--- src/rtl/regset_pkg.sv ---
// rtl/regset_pkg.sv - shared op and FSM state types for the register-set arbiter
package regset_pkg;

   typedef enum logic {
      OP_READ  = 1'b0,
      OP_WRITE = 1'b1
   } op_e;

   typedef enum logic [1:0] {
      ST_IDLE = 2'd0,
      ST_WR   = 2'd1,
      ST_TURN = 2'd2,
      ST_DRV  = 2'd3
   } state_e;

endpackage

--- src/rtl/rr_arb2.sv ---
// rtl/rr_arb2.sv - 2-way arbiter; round-robin with REGSET_ARB_ROUNDROBIN_EN, else fixed priority to requester 0
module rr_arb2 (
`ifdef REGSET_ARB_ROUNDROBIN_EN
   input  logic       i_clk,
   input  logic       i_reset,
   input  logic       advance,
`endif
   input  logic [1:0] req,
   output logic       win
);

`ifdef REGSET_ARB_ROUNDROBIN_EN
   // prio names the requester that wins a tie; it flips away from each winner
   logic prio;

   always_ff @(posedge i_clk or negedge i_reset) begin
      if (!i_reset) begin
         prio <= 1'b0;
      end else if (advance) begin
         prio <= ~win;
      end
   end

   assign win = (req == 2'b11) ? prio : req[1];
`else
   assign win = req[1] & ~req[0];
`endif

endmodule

--- src/rtl/regset_arb.sv ---
// rtl/regset_arb.sv - serializes two requesters onto a two-register set; arbitration mode set by REGSET_ARB_ROUNDROBIN_EN
module regset_arb (
   input  logic       i_clk,
   input  logic       i_reset,
   input  logic       i_req_0,
   input  logic       i_op_0,
   input  logic       i_reg_0,
   input  logic [7:0] i_wdata_0,
   output logic       o_gnt_0,
   input  logic       i_req_1,
   input  logic       i_op_1,
   input  logic       i_reg_1,
   input  logic [7:0] i_wdata_1,
   output logic       o_gnt_1,
   output logic [7:0] o_d,
   output logic       o_write0,
   output logic       o_write1,
   output logic       o_busSel,
   output logic       o_busEn,
   output logic       o_busy,
   output logic       o_owner
);
   import regset_pkg::*;

   state_e     state;
   logic [1:0] req_vec;
   logic       accept;
   logic       win;
   op_e        win_op;
   logic       win_reg;
   logic [7:0] win_wdata;

   assign req_vec = {i_req_1, i_req_0};
   assign accept  = (state == ST_IDLE) && (|req_vec);

   rr_arb2 u_arb (
`ifdef REGSET_ARB_ROUNDROBIN_EN
      .i_clk   (i_clk),
      .i_reset (i_reset),
      .advance (accept),
`endif
      .req     (req_vec),
      .win     (win)
   );

   assign win_op    = op_e'(win ? i_op_1 : i_op_0);
   assign win_reg   = win ? i_reg_1 : i_reg_0;
   assign win_wdata = win ? i_wdata_1 : i_wdata_0;
   assign o_busy    = (state != ST_IDLE);

   // Outputs are registered: each state's drive values are loaded on the edge entering it
   always_ff @(posedge i_clk or negedge i_reset) begin
      if (!i_reset) begin
         state    <= ST_IDLE;
         o_owner  <= 1'b0;
         o_d      <= 8'h00;
         o_write0 <= 1'b0;
         o_write1 <= 1'b0;
         o_busSel <= 1'b0;
         o_busEn  <= 1'b0;
         o_gnt_0  <= 1'b0;
         o_gnt_1  <= 1'b0;
      end else begin
         o_d      <= 8'h00;
         o_write0 <= 1'b0;
         o_write1 <= 1'b0;
         o_busEn  <= 1'b0;
         o_gnt_0  <= 1'b0;
         o_gnt_1  <= 1'b0;
         case (state)
            ST_IDLE: begin
               if (accept) begin
                  o_owner <= win;
                  if (win_op == OP_WRITE) begin
                     state    <= ST_WR;
                     o_write0 <= ~win_reg;
                     o_write1 <= win_reg;
                     o_d      <= win_wdata;
                     o_gnt_0  <= ~win;
                     o_gnt_1  <= win;
                  end else begin
                     state    <= ST_TURN;
                     o_busSel <= win_reg;
                  end
               end
            end
            ST_WR: begin
               state <= ST_IDLE;
            end
            ST_TURN: begin
               state   <= ST_DRV;
               o_busEn <= 1'b1;
               o_gnt_0 <= ~o_owner;
               o_gnt_1 <= o_owner;
            end
            default: begin
               state <= ST_IDLE;
            end
         endcase
      end
   end

endmodule

--- config.mk ---
export PLATFORM = asap7
export DESIGN_NAME = regset_arb
export DESIGN_NICKNAME = d
export VERILOG_FILES = /design/src/rtl/regset_pkg.sv /design/src/rtl/rr_arb2.sv /design/src/rtl/regset_arb.sv
export SDC_FILE = /design/constraint.sdc
export NUM_CORES = 1
export LEC_CHECK = 0
export BUFFER_PORTS_ARGS = -buffer_cell BUFx2_ASAP7_75t_R
export CORE_ASPECT_RATIO = 1.25
export CORE_MARGIN = 2
export CORE_UTILIZATION = 48
export CORNER = BC
export CTS_CLUSTER_DIAMETER = 25
export DETAILED_ROUTE_END_ITERATION = 12
export PLACE_DENSITY = 0.9
export SLEW_MARGIN = 20
export SYNTH_ARGS = -nofsm -noshare
export SYNTH_HDL_FRONTEND = slang
export SYNTH_SLANG_ARGS = --single-unit
--- constraint.sdc ---
# times in ps, capacitances in fF
create_clock -name i_clk -period 170 [get_ports i_clk]
set_input_delay 8.5 -clock i_clk [delete_from_list [all_inputs] [get_ports i_clk]]
set_output_delay 8.5 -clock i_clk [all_outputs]
set_load 0.5 [all_outputs]
==> results of run 1 <==
cell families after synthesis:
kind of cell	Yosys count	synth area share
other	1	0.003546
buffers and inverters	25	0.1076
and+or+nand+nor	26	0.1986
DFF	17	0.5225
AOI/OAI and AO/OA	20	0.1678
report_power, final:
group	switching (W)	internal [W]	leakage, nW
logic	0.000104	0.000117	6.16
registers	0.0000264	0.000177	1.82
clock network	0.0000440	0.0000314	0.174
flip-flops by register name, indices dropped and copies added, names as in the netlist:
register,cells
o_busSel,1
state,2
o_write0,1
o_owner,1
o_busEn,1
o_gnt_0,1
o_gnt_1,1
o_write1,1
o_d,8
timing repair:
action                     4_1_cts  5_1_grt
resized for setup                0        1
setup endpoints to repair        0        1
hold buffers                    13        0
setup buffers                    0        0
hold endpoints to repair        28        0
cell usage after synthesis:
library cell  number
AND2x2             4
AND2x4             2
AND3x1            17
AO21x1            10
AO22x2             1
AO32x1             1
AOI21x1            1
BUFx2              2
BUFx3              1
BUFx6f             1
DFFASRHQNx1       17
INVx1             20
INVx3              1
NAND2x1            1
NAND2x2            1
OA211x2            1
OA21x2             2
OA22x2             1
OAI21x1            3
OR2x2              1
TIEHIx1            1
metrics by stage:
stage / hold slack [ps] / setup WS [ps] / instances / cell area, um2 / total power, W
floorplan: -8.404 / 33.12 / 105 / 13.03 / 0.0003514
global placement: 14.23 / 24.25 / 180 / 16.66 / 0.0004117
detailed placement: 14.42 / 21.71 / 180 / 16.66 / 0.0004155
CTS: 0.7129 / 5.246 / 197 / 17.90 / 0.0004953
global route: 2.473 / 7.706 / 197 / 17.96 / 0.0005190
finish: 1.419 / 13.12 / 197 / 17.96 / 0.0005001
placed cells by master (no fill, tap or decap):
master       count
BUFx2           56
INVx1           20
AND3x1          17
DFFASRHQNx1     17
TIEHIx1         17
AO21x1          10
AND2x4           3
OAI21x1          3
AND2x2           3
OA21x2           2
INVx3            1
AO22x2           1
NAND2x2          1
NAND2x1          1
OA211x2          1
AO32x1           1
OA22x2           1
AOI21x1          1
OR2x2            1
worst register-to-register path, stage delays in order (launching register included):
cell and delay, ps:
DFFASRHQNx1 54, AND2x4 27, INVx1 18, OR2x2 19, OA21x2 14
layout make-up:
type                    instances  area, um2
clock buffers                   4     0.2916
flip-flops and latches         17      6.444
inverters                      21     0.9477
well taps                      40      1.166
repair buffers                 52      3.791
fillers                       118      6.240
tie cells                      17     0.7436
multi-input cells              46      4.578
routing by layer:
layer / up-vias / routed length (um) / global-route usage / part of all wire
M2: 502 / 75 / 0.06372 / 0.27
M5: 0 / 32 / 0.03021 / 0.12
M6: 0 / 0 / 0 / 0
M4: 32 / 38 / 0.02426 / 0.14
M3: 79 / 131 / 0.08681 / 0.47
M1: 401 / - / - / -
M7: - / 0 / 0 / 0
how the worst min path moves through the flow:
stage	startpoint	endpoint	slack, ps	depth (start not counted)
4_1_cts	i_req_0	o_owner	0.7	4
6_report	i_req_0	o_owner	1	4
3_3_place_gp	i_reset	o_busSel	14	1
3_5_place_dp	i_reset	o_owner	14	1
2_1_floorplan	i_reset	o_busEn	-8	0
5_1_grt	i_req_0	o_owner	2	4
==> out/metrics.csv, run 1 <==
stage;metric;value;unit
run_status;status;finished clean;
synthesis;Mapped Area;12.34;um2
timing;final setup fails;0;
detailed_routing;Wirelength per Cell;1.406;um
clock_network;Clock Latency Late Sink;32;ps
detailed_routing;Vias per Instance;5.147;
cells_and_area;share of cells above drive strength 1;0.4459;
critical_path;CP max FO;12;
grt;largest net degree at the start of global routing;18;
detailed_routing;antenna viol nets, final;0;
cells_and_area;final core occ;0.7422;
grt;first-pass GRT wire length;431;um
synthesis;post-synth cell types;21;
timing;minimum clock period;156.9;ps
critical_path;CP delay by family, top;flip-flops;
worst_hold_path;HP Class;in2reg;
synthesis;top-area cell type share of the netlist area;0.5225;
critical_path;CP required;162;ps
clock_network;clk sinks;17;
synthesis;Synth area leader;DFFASRHQNx1;
clock_network;CTS Buffer Depth;2;
critical_path;Buf/Inv on CP;2;
timing;count of final hold-check violations;0;
timing;Rel. slew slack;0.8334;
power_and_ir_drop;maximum vdd drop;0.01190;V
critical_path;CP endpoint kind;primary output;
die;initial core utilization;0.5096;
clock_network;H-tree depth;1;
critical_path;Worst Setup SP;state[0];
power_and_ir_drop;leak pwr;8.151;nW
detailed_routing;initial DRC count;32;
timing;Post-Route Setup TNS;0;ps
grt;vias in the first global route;954;
die;Die ar.;82.51;um2
cells_and_area;# diodes;0;
critical_path;Slowest-stage cell, CP;DFFASRHQNx1;
job;max-capacitance violation count;0;
place;gpl congestion;0.5071;
die;die span in x;8.534;um
timing;Tightest Pin Transition;53.32;ps
critical_path;WP data arrival;148;ps
synthesis;#FFs+latches synth;17;
synthesis;Synth Warn #;1;
critical_path;worst setup path endpoint;o_busy;
place;I/O Buffers;39;
detailed_routing;drt pass-1 iters;2;
place;Final HPWL DP;225.2;um
synthesis;Mean Syn Cell Area;0.1386;um2
grt;Total GRT Usage;0.04175;
die;row count;20;
critical_path;R2R Path Start;state[0];
timing;Max Fclk;6374;MHz
cells_and_area;Area Growth Syn to Fin;45.62;%
critical_path;CP peak stage delay;54;ps
critical_path;CP Cell Sequence;AND2x4 -> INVx1 -> BUFx2;
synthesis;Seq/Total Area, Yosys;0.5225;
grt;grt ovf;0;
timing;RSZ-0062 raised after global routing;no;
critical_path;reg2reg setup slack;26;ps
detailed_routing;total number of vias;1014;
timing;fin crit share;0.9228;
critical_path;critical path startpoint category;register;
critical_path;Setup CP Type;reg2out;
cells_and_area;fin nets;182;
timing;final clock skew;2.656;ps
clock_network;CTS tree;built;
critical_path;RR Endpoint;o_busSel;
clock_network;CTS Buf Count;3;
synthesis;synthesized instance count;89;
die;Placeable Area;24.20;um2
detailed_routing;final WL;277;um
die;die outline height;9.668;um
die;num ports;40;
critical_path;cell count along the critical path;3;
critical_path;Reg2Reg Depth;4;
power_and_ir_drop;pwr/cell area;27840;mW/mm2
clock_network;Root Buffer;BUFx2;
synthesis;top post-synthesis cells by area;DFFASRHQNx1 (52%), AND3x1 (12%), AO21x1 (7.1%);
timing;fin. max-slew vios;0;
clock_network;clk slew on worst S/H paths;20;ps
detailed_routing;detailed-route DRC error count;0;
(Power assumes the default switching activity.)
==> run 2, diff against run 1 <==
CORE_UTILIZATION = 30   (was 48)
PLACE_DENSITY = 0.65   (was 0.9)
==> out/metrics.csv, run 2 (synthesis gave the netlist of run 1 again) <==
stage;metric;value;unit
job;max-capacitance violation count;0;
detailed_routing;Vias per Instance;4.578;
critical_path;CP endpoint kind;primary output;
place;Final HPWL DP;247.4;um
cells_and_area;fin nets;181;
critical_path;Setup CP Type;reg2out;
timing;fin. max-slew vios;0;
critical_path;critical path startpoint category;register;
critical_path;CP max FO;5;
clock_network;Clock Latency Late Sink;32;ps
cells_and_area;fillers;220;
critical_path;Reg2Reg Depth;5;
grt;largest net degree at the start of global routing;18;
timing;Max Fclk;6727;MHz
timing;RSZ-0062 raised after global routing;no;
cells_and_area;most frequent cells in the layout;BUFx2 (54), INVx1 (20), AND3x1 (17), DFFASRHQNx1 (17), TIEHIx1 (17);
timing;minimum clock period;148.7;ps
timing;fin crit share;0.8745;
clock_network;post-CTS setup buffers;0;
worst_hold_path;HP Class;in2reg;
grt;grt ovf;0;
cells_and_area;Top reg by flops;o_d;
power_and_ir_drop;pwr/cell area;27640;mW/mm2
place;gpl congestion;0.4876;
timing;count of final hold-check violations;0;
critical_path;reg2reg setup slack;30;ps
critical_path;worst setup path endpoint;o_busy;
critical_path;RR Endpoint;o_owner;
cells_and_area;Regs by FF count;o_d: 8 flops, state: 2 flops;
clock_network;H-tree depth;1;
detailed_routing;total number of vias;943;
cells_and_area;share of cells above drive strength 1;0.4423;
detailed_routing;WL M2;91;um
worst_hold_path;HP Start;i_wdata_0[3];
detailed_routing;initial DRC count;38;
detailed_routing;final WL;290;um
clock_network;hold-fix buffers at CTS;11;
detailed_routing;Wirelength per Cell;1.408;um
clock_network;Resized Gates After CTS;0;
clock_network;clk slew on worst S/H paths;21;ps
critical_path;R2R Path Start;state[1];
grt;first-pass GRT wire length;458;um
clock_network;clk sinks;17;
grt;vias in the first global route;966;
die;die outline height;11.17;um
run_status;status;finished clean;
die;row count;25;
critical_path;CP required;162;ps
power_and_ir_drop;leak pwr;8.028;nW
place;Cells after DPL;191;
clock_network;CTS Buffer Depth;2;
detailed_routing;WL M3;142;um
clock_network;CTS Buf Count;3;
die;die span in x;9.735;um
detailed_routing;wire length on M4;28;um
cells_and_area;Area Growth Syn to Fin;47.04;%
place;dpl cell area;17.04;um2
power_and_ir_drop;maximum vdd drop;0.009045;V
cells_and_area;number of flip-flops in the largest register;8;
timing;Post-Route Setup TNS;0;ps
die;Die ar.;108.7;um2
die;initial core utilization;0.3223;
detailed_routing;antenna viol nets, final;0;
detailed_routing;detailed-route DRC error count;0;
cells_and_area;# diodes;0;
cells_and_area;fin area;18.14;um2
detailed_routing;drt pass-1 iters;3;
critical_path;WP data arrival;140;ps
clock_network;CTS tree;built;
clock_network;Root Buffer;BUFx2;
timing;final clock skew;2.373;ps
critical_path;Worst Setup SP;state[0];
die;Placeable Area;38.27;um2
die;num ports;40;
place;I/O Buffers;39;
timing;Rel. slew slack;0.8317;
cells_and_area;most common cell after layout, fill and taps aside;BUFx2;
timing;final setup fails;0;
grt;Total GRT Usage;0.03258;
timing;Tightest Pin Transition;53.84;ps
cells_and_area;Post-Layout Cell Count;206;
## run 2: worst min path at each step
stage,endpoint,slack [ps],cells past startpoint
floorplan,o_busEn,-8,0
global placement,o_busSel,15,1
detailed placement,o_busSel,15,1
CTS,o_d[3],0.6,3
global route,o_write0,0.3,3
finish,o_d[3],0.2,3
## run 2: per-layer routing
metal	global-route usage	part of all wire	vias up
M6	0	0	0
M4	0.01300	0.097	21
M2	0.05382	0.31	465
M1	-	-	399
M3	0.06999	0.49	58
M5	0.02175	0.090	0
M7	0	0	-
## run 2: through the flow
stage | setup slack [ps] | hold WS [ps] | power (W) | util
floorplan | 33.12 | -8.404 | 0.0003514 | -
global placement | 33.87 | 14.67 | 0.0004234 | 0.4453
detailed placement | 32.62 | 14.92 | 0.0004272 | 0.4453
CTS | 20.51 | 0.5863 | 0.0005062 | 0.4739
global route | 17.01 | 0.3151 | 0.0005222 | 0.4739
finish | 21.34 | 0.2456 | 0.0005013 | 0.4739
## run 2: layout make-up
class                      instances  area, um2  area share
inverter                          21     0.9477     0.05225
multi-input combinational         46      4.520      0.2492
timing repair buffer              51      3.732      0.2058
tap                               50      1.458     0.08039
tie                               17     0.7436     0.04100
clock buffer                       4     0.2916     0.01608
sequential                        17      6.444      0.3553
## run 2: report_power, final
group | internal, W | total [W] | switching [W] | leakage [nW]
Sequential | 0.000176 | 0.000202 | 0.0000252 | 1.82
Clock | 0.0000314 | 0.0000758 | 0.0000444 | 0.174
Combinational | 0.000119 | 0.000224 | 0.000104 | 6.04
## run 2: critical path, cell delays in order (launching register included)
cell and delay, ps:
DFFASRHQNx1 53, AND2x2 23, INVx1 15, BUFx2 17
==> run 3, diff against run 2 <==
BUFFER_PORTS_ARGS = default   (was -buffer_cell BUFx2_ASAP7_75t_R)
DONT_BUFFER_PORTS = 1   (was default)
PLACE_DENSITY = 0.56   (was 0.65)
==> out/metrics.csv, run 3 (synthesis gave the netlist of run 1 again) <==
stage;metric;value;unit
run_status;status;finished clean;
grt;grt ovf;0;
cells_and_area;fillers;207;
cells_and_area;share of cells above drive strength 1;0.3556;
clock_network;post-CTS setup buffers;0;
cells_and_area;Area Growth Syn to Fin;35.81;%
critical_path;Setup CP Type;reg2reg;
place;gpl congestion;0.4842;
cells_and_area;Top reg by flops;o_d;
die;Placeable Area;38.27;um2
timing;Hold WS;1.892;ps
detailed_routing;initial DRC count;15;
detailed_routing;final WL;280;um
worst_hold_path;HP Class;in2async;
cells_and_area;fin nets;160;
die;Die ar.;108.7;um2
detailed_routing;total number of vias;883;
cells_and_area;most frequent cells in the layout;BUFx2 (33), INVx1 (20), AND3x1 (17), DFFASRHQNx1 (17), TIEHIx1 (17);
timing;final setup fails;0;
clock_network;clk slew on worst S/H paths;22;ps
clock_network;Resized Gates After CTS;0;
clock_network;CTS Buffer Depth;2;
timing;Max Fclk;6231;MHz
critical_path;CP required;190;ps
clock_network;Clock Latency Late Sink;33;ps
cells_and_area;number of flip-flops in the largest register;8;
grt;first-pass GRT wire length;423;um
clock_network;hold-fix buffers at CTS;30;
critical_path;critical path startpoint category;register;
power_and_ir_drop;pwr/cell area;29940;mW/mm2
cells_and_area;# diodes;0;
critical_path;CP max FO;12;
cells_and_area;Regs by FF count;o_d: 8 flops, state: 2 flops;
critical_path;WP data arrival;180;ps
timing;Rel. slew slack;0.8294;
grt;Total GRT Usage;0.03095;
die;row count;25;
clock_network;Root Buffer;BUFx2;
power_and_ir_drop;maximum vdd drop;0.008445;V
timing;fin crit share;0.9441;
timing;Post-Route Setup TNS;0;ps
clock_network;CTS tree;built;
timing;fin. max-slew vios;0;
place;I/O Buffers;0;
die;die span in x;9.735;um
timing;final clock skew;2.818;ps
grt;vias in the first global route;871;
grt;largest net degree at the start of global routing;18;
critical_path;CP endpoint kind;register;
timing;minimum clock period;160.5;ps
clock_network;CTS Buf Count;3;
clock_network;clk sinks;17;
timing;count of final hold-check violations;0;
die;initial core utilization;0.3223;
detailed_routing;detailed-route DRC error count;0;
power_and_ir_drop;leak pwr;7.099;nW
clock_network;H-tree depth;1;
detailed_routing;drt pass-1 iters;2;
job;max-capacitance violation count;0;
detailed_routing;Vias per Instance;4.773;
die;num ports;40;
detailed_routing;Wirelength per Cell;1.514;um
timing;Tightest Pin Transition;54.58;ps
place;Final HPWL DP;235.5;um
cells_and_area;most common cell after layout, fill and taps aside;BUFx2;
die;die outline height;11.17;um
timing;RSZ-0062 raised after global routing;no;
detailed_routing;antenna viol nets, final;0;
[run 3: cell types whose count changed in the layout (fill, tap and decap cells not counted)]
cell	before	now
BUFx3	1	0
BUFx12	0	1
BUFx2	54	33
[run 3: path summary, 6_finish.rpt]
path | from | endpoint | slack, ps | cells past startpoint
worst max-delay path | state[1] | o_owner | 10 | 6
worst min-delay path | i_reset | state[0] | 2 | 3
worst max register to register | state[1] | o_owner | 10 | 6
worst min register to register | state[1] | state[1] | 46 | 1
max in group asynchronous | i_reset | o_write1 | 154 | 3
min in group i_clk | i_op_1 | o_gnt_1 | 4 | 3
[run 3: power by group]
group / switching [W] / leakage [nW] / internal [W]
Clock: 0.0000469 / 0.359 / 0.0000634
Combinational: 0.0000955 / 4.92 / 0.0000945
Sequential: 0.0000249 / 1.82 / 0.000176
Total: 0.000167 / 7.10 / 0.000334
[run 3: stage by stage]
step           utilization  total power, W  area [um2]  std cells  setup slack, ps
2_1_floorplan            -       0.0003514       13.03        105            33.12
3_3_place_gp        0.3688       0.0003582       14.11        151            21.71
3_5_place_dp        0.3688       0.0003605       14.11        151            20.27
4_1_cts             0.4377       0.0005068       16.75        185            10.24
5_1_grt             0.4377       0.0005240       16.75        185            2.803
6_report            0.4377       0.0005016       16.75        185            9.507
[run 3: cell type report]
class                           instances  area (um2)  share of cell area
Multi-Input combinational cell         46       4.520              0.2698
Timing Repair Buffer                   30       2.187              0.1305
Tie cell                               17      0.7436             0.04439
Inverter                               21      0.9477             0.05657
Sequential cell                        17       6.444              0.3847
Tap cell                               50       1.458             0.08703
Clock buffer                            4      0.4520             0.02698
[run 3: critical path: stages, from the launching register on]
cell	delay, ps
DFFASRHQNx1	54
AND2x2	31
INVx1	21
OAI21x1	9
BUFx2	14
INVx1	5
BUFx2	12
[run 3: layer usage]
metal / vias to the layer above / wire length [um] / track usage / part of all wire
M7: - / 0 / 0 / 0
M6: 0 / 0 / 0 / 0
M5: 0 / 30 / 0.02025 / 0.11
M4: 26 / 21 / 0.01589 / 0.075
M3: 56 / 136 / 0.06525 / 0.49
M2: 444 / 91 / 0.04981 / 0.33
M1: 357 / - / - / -
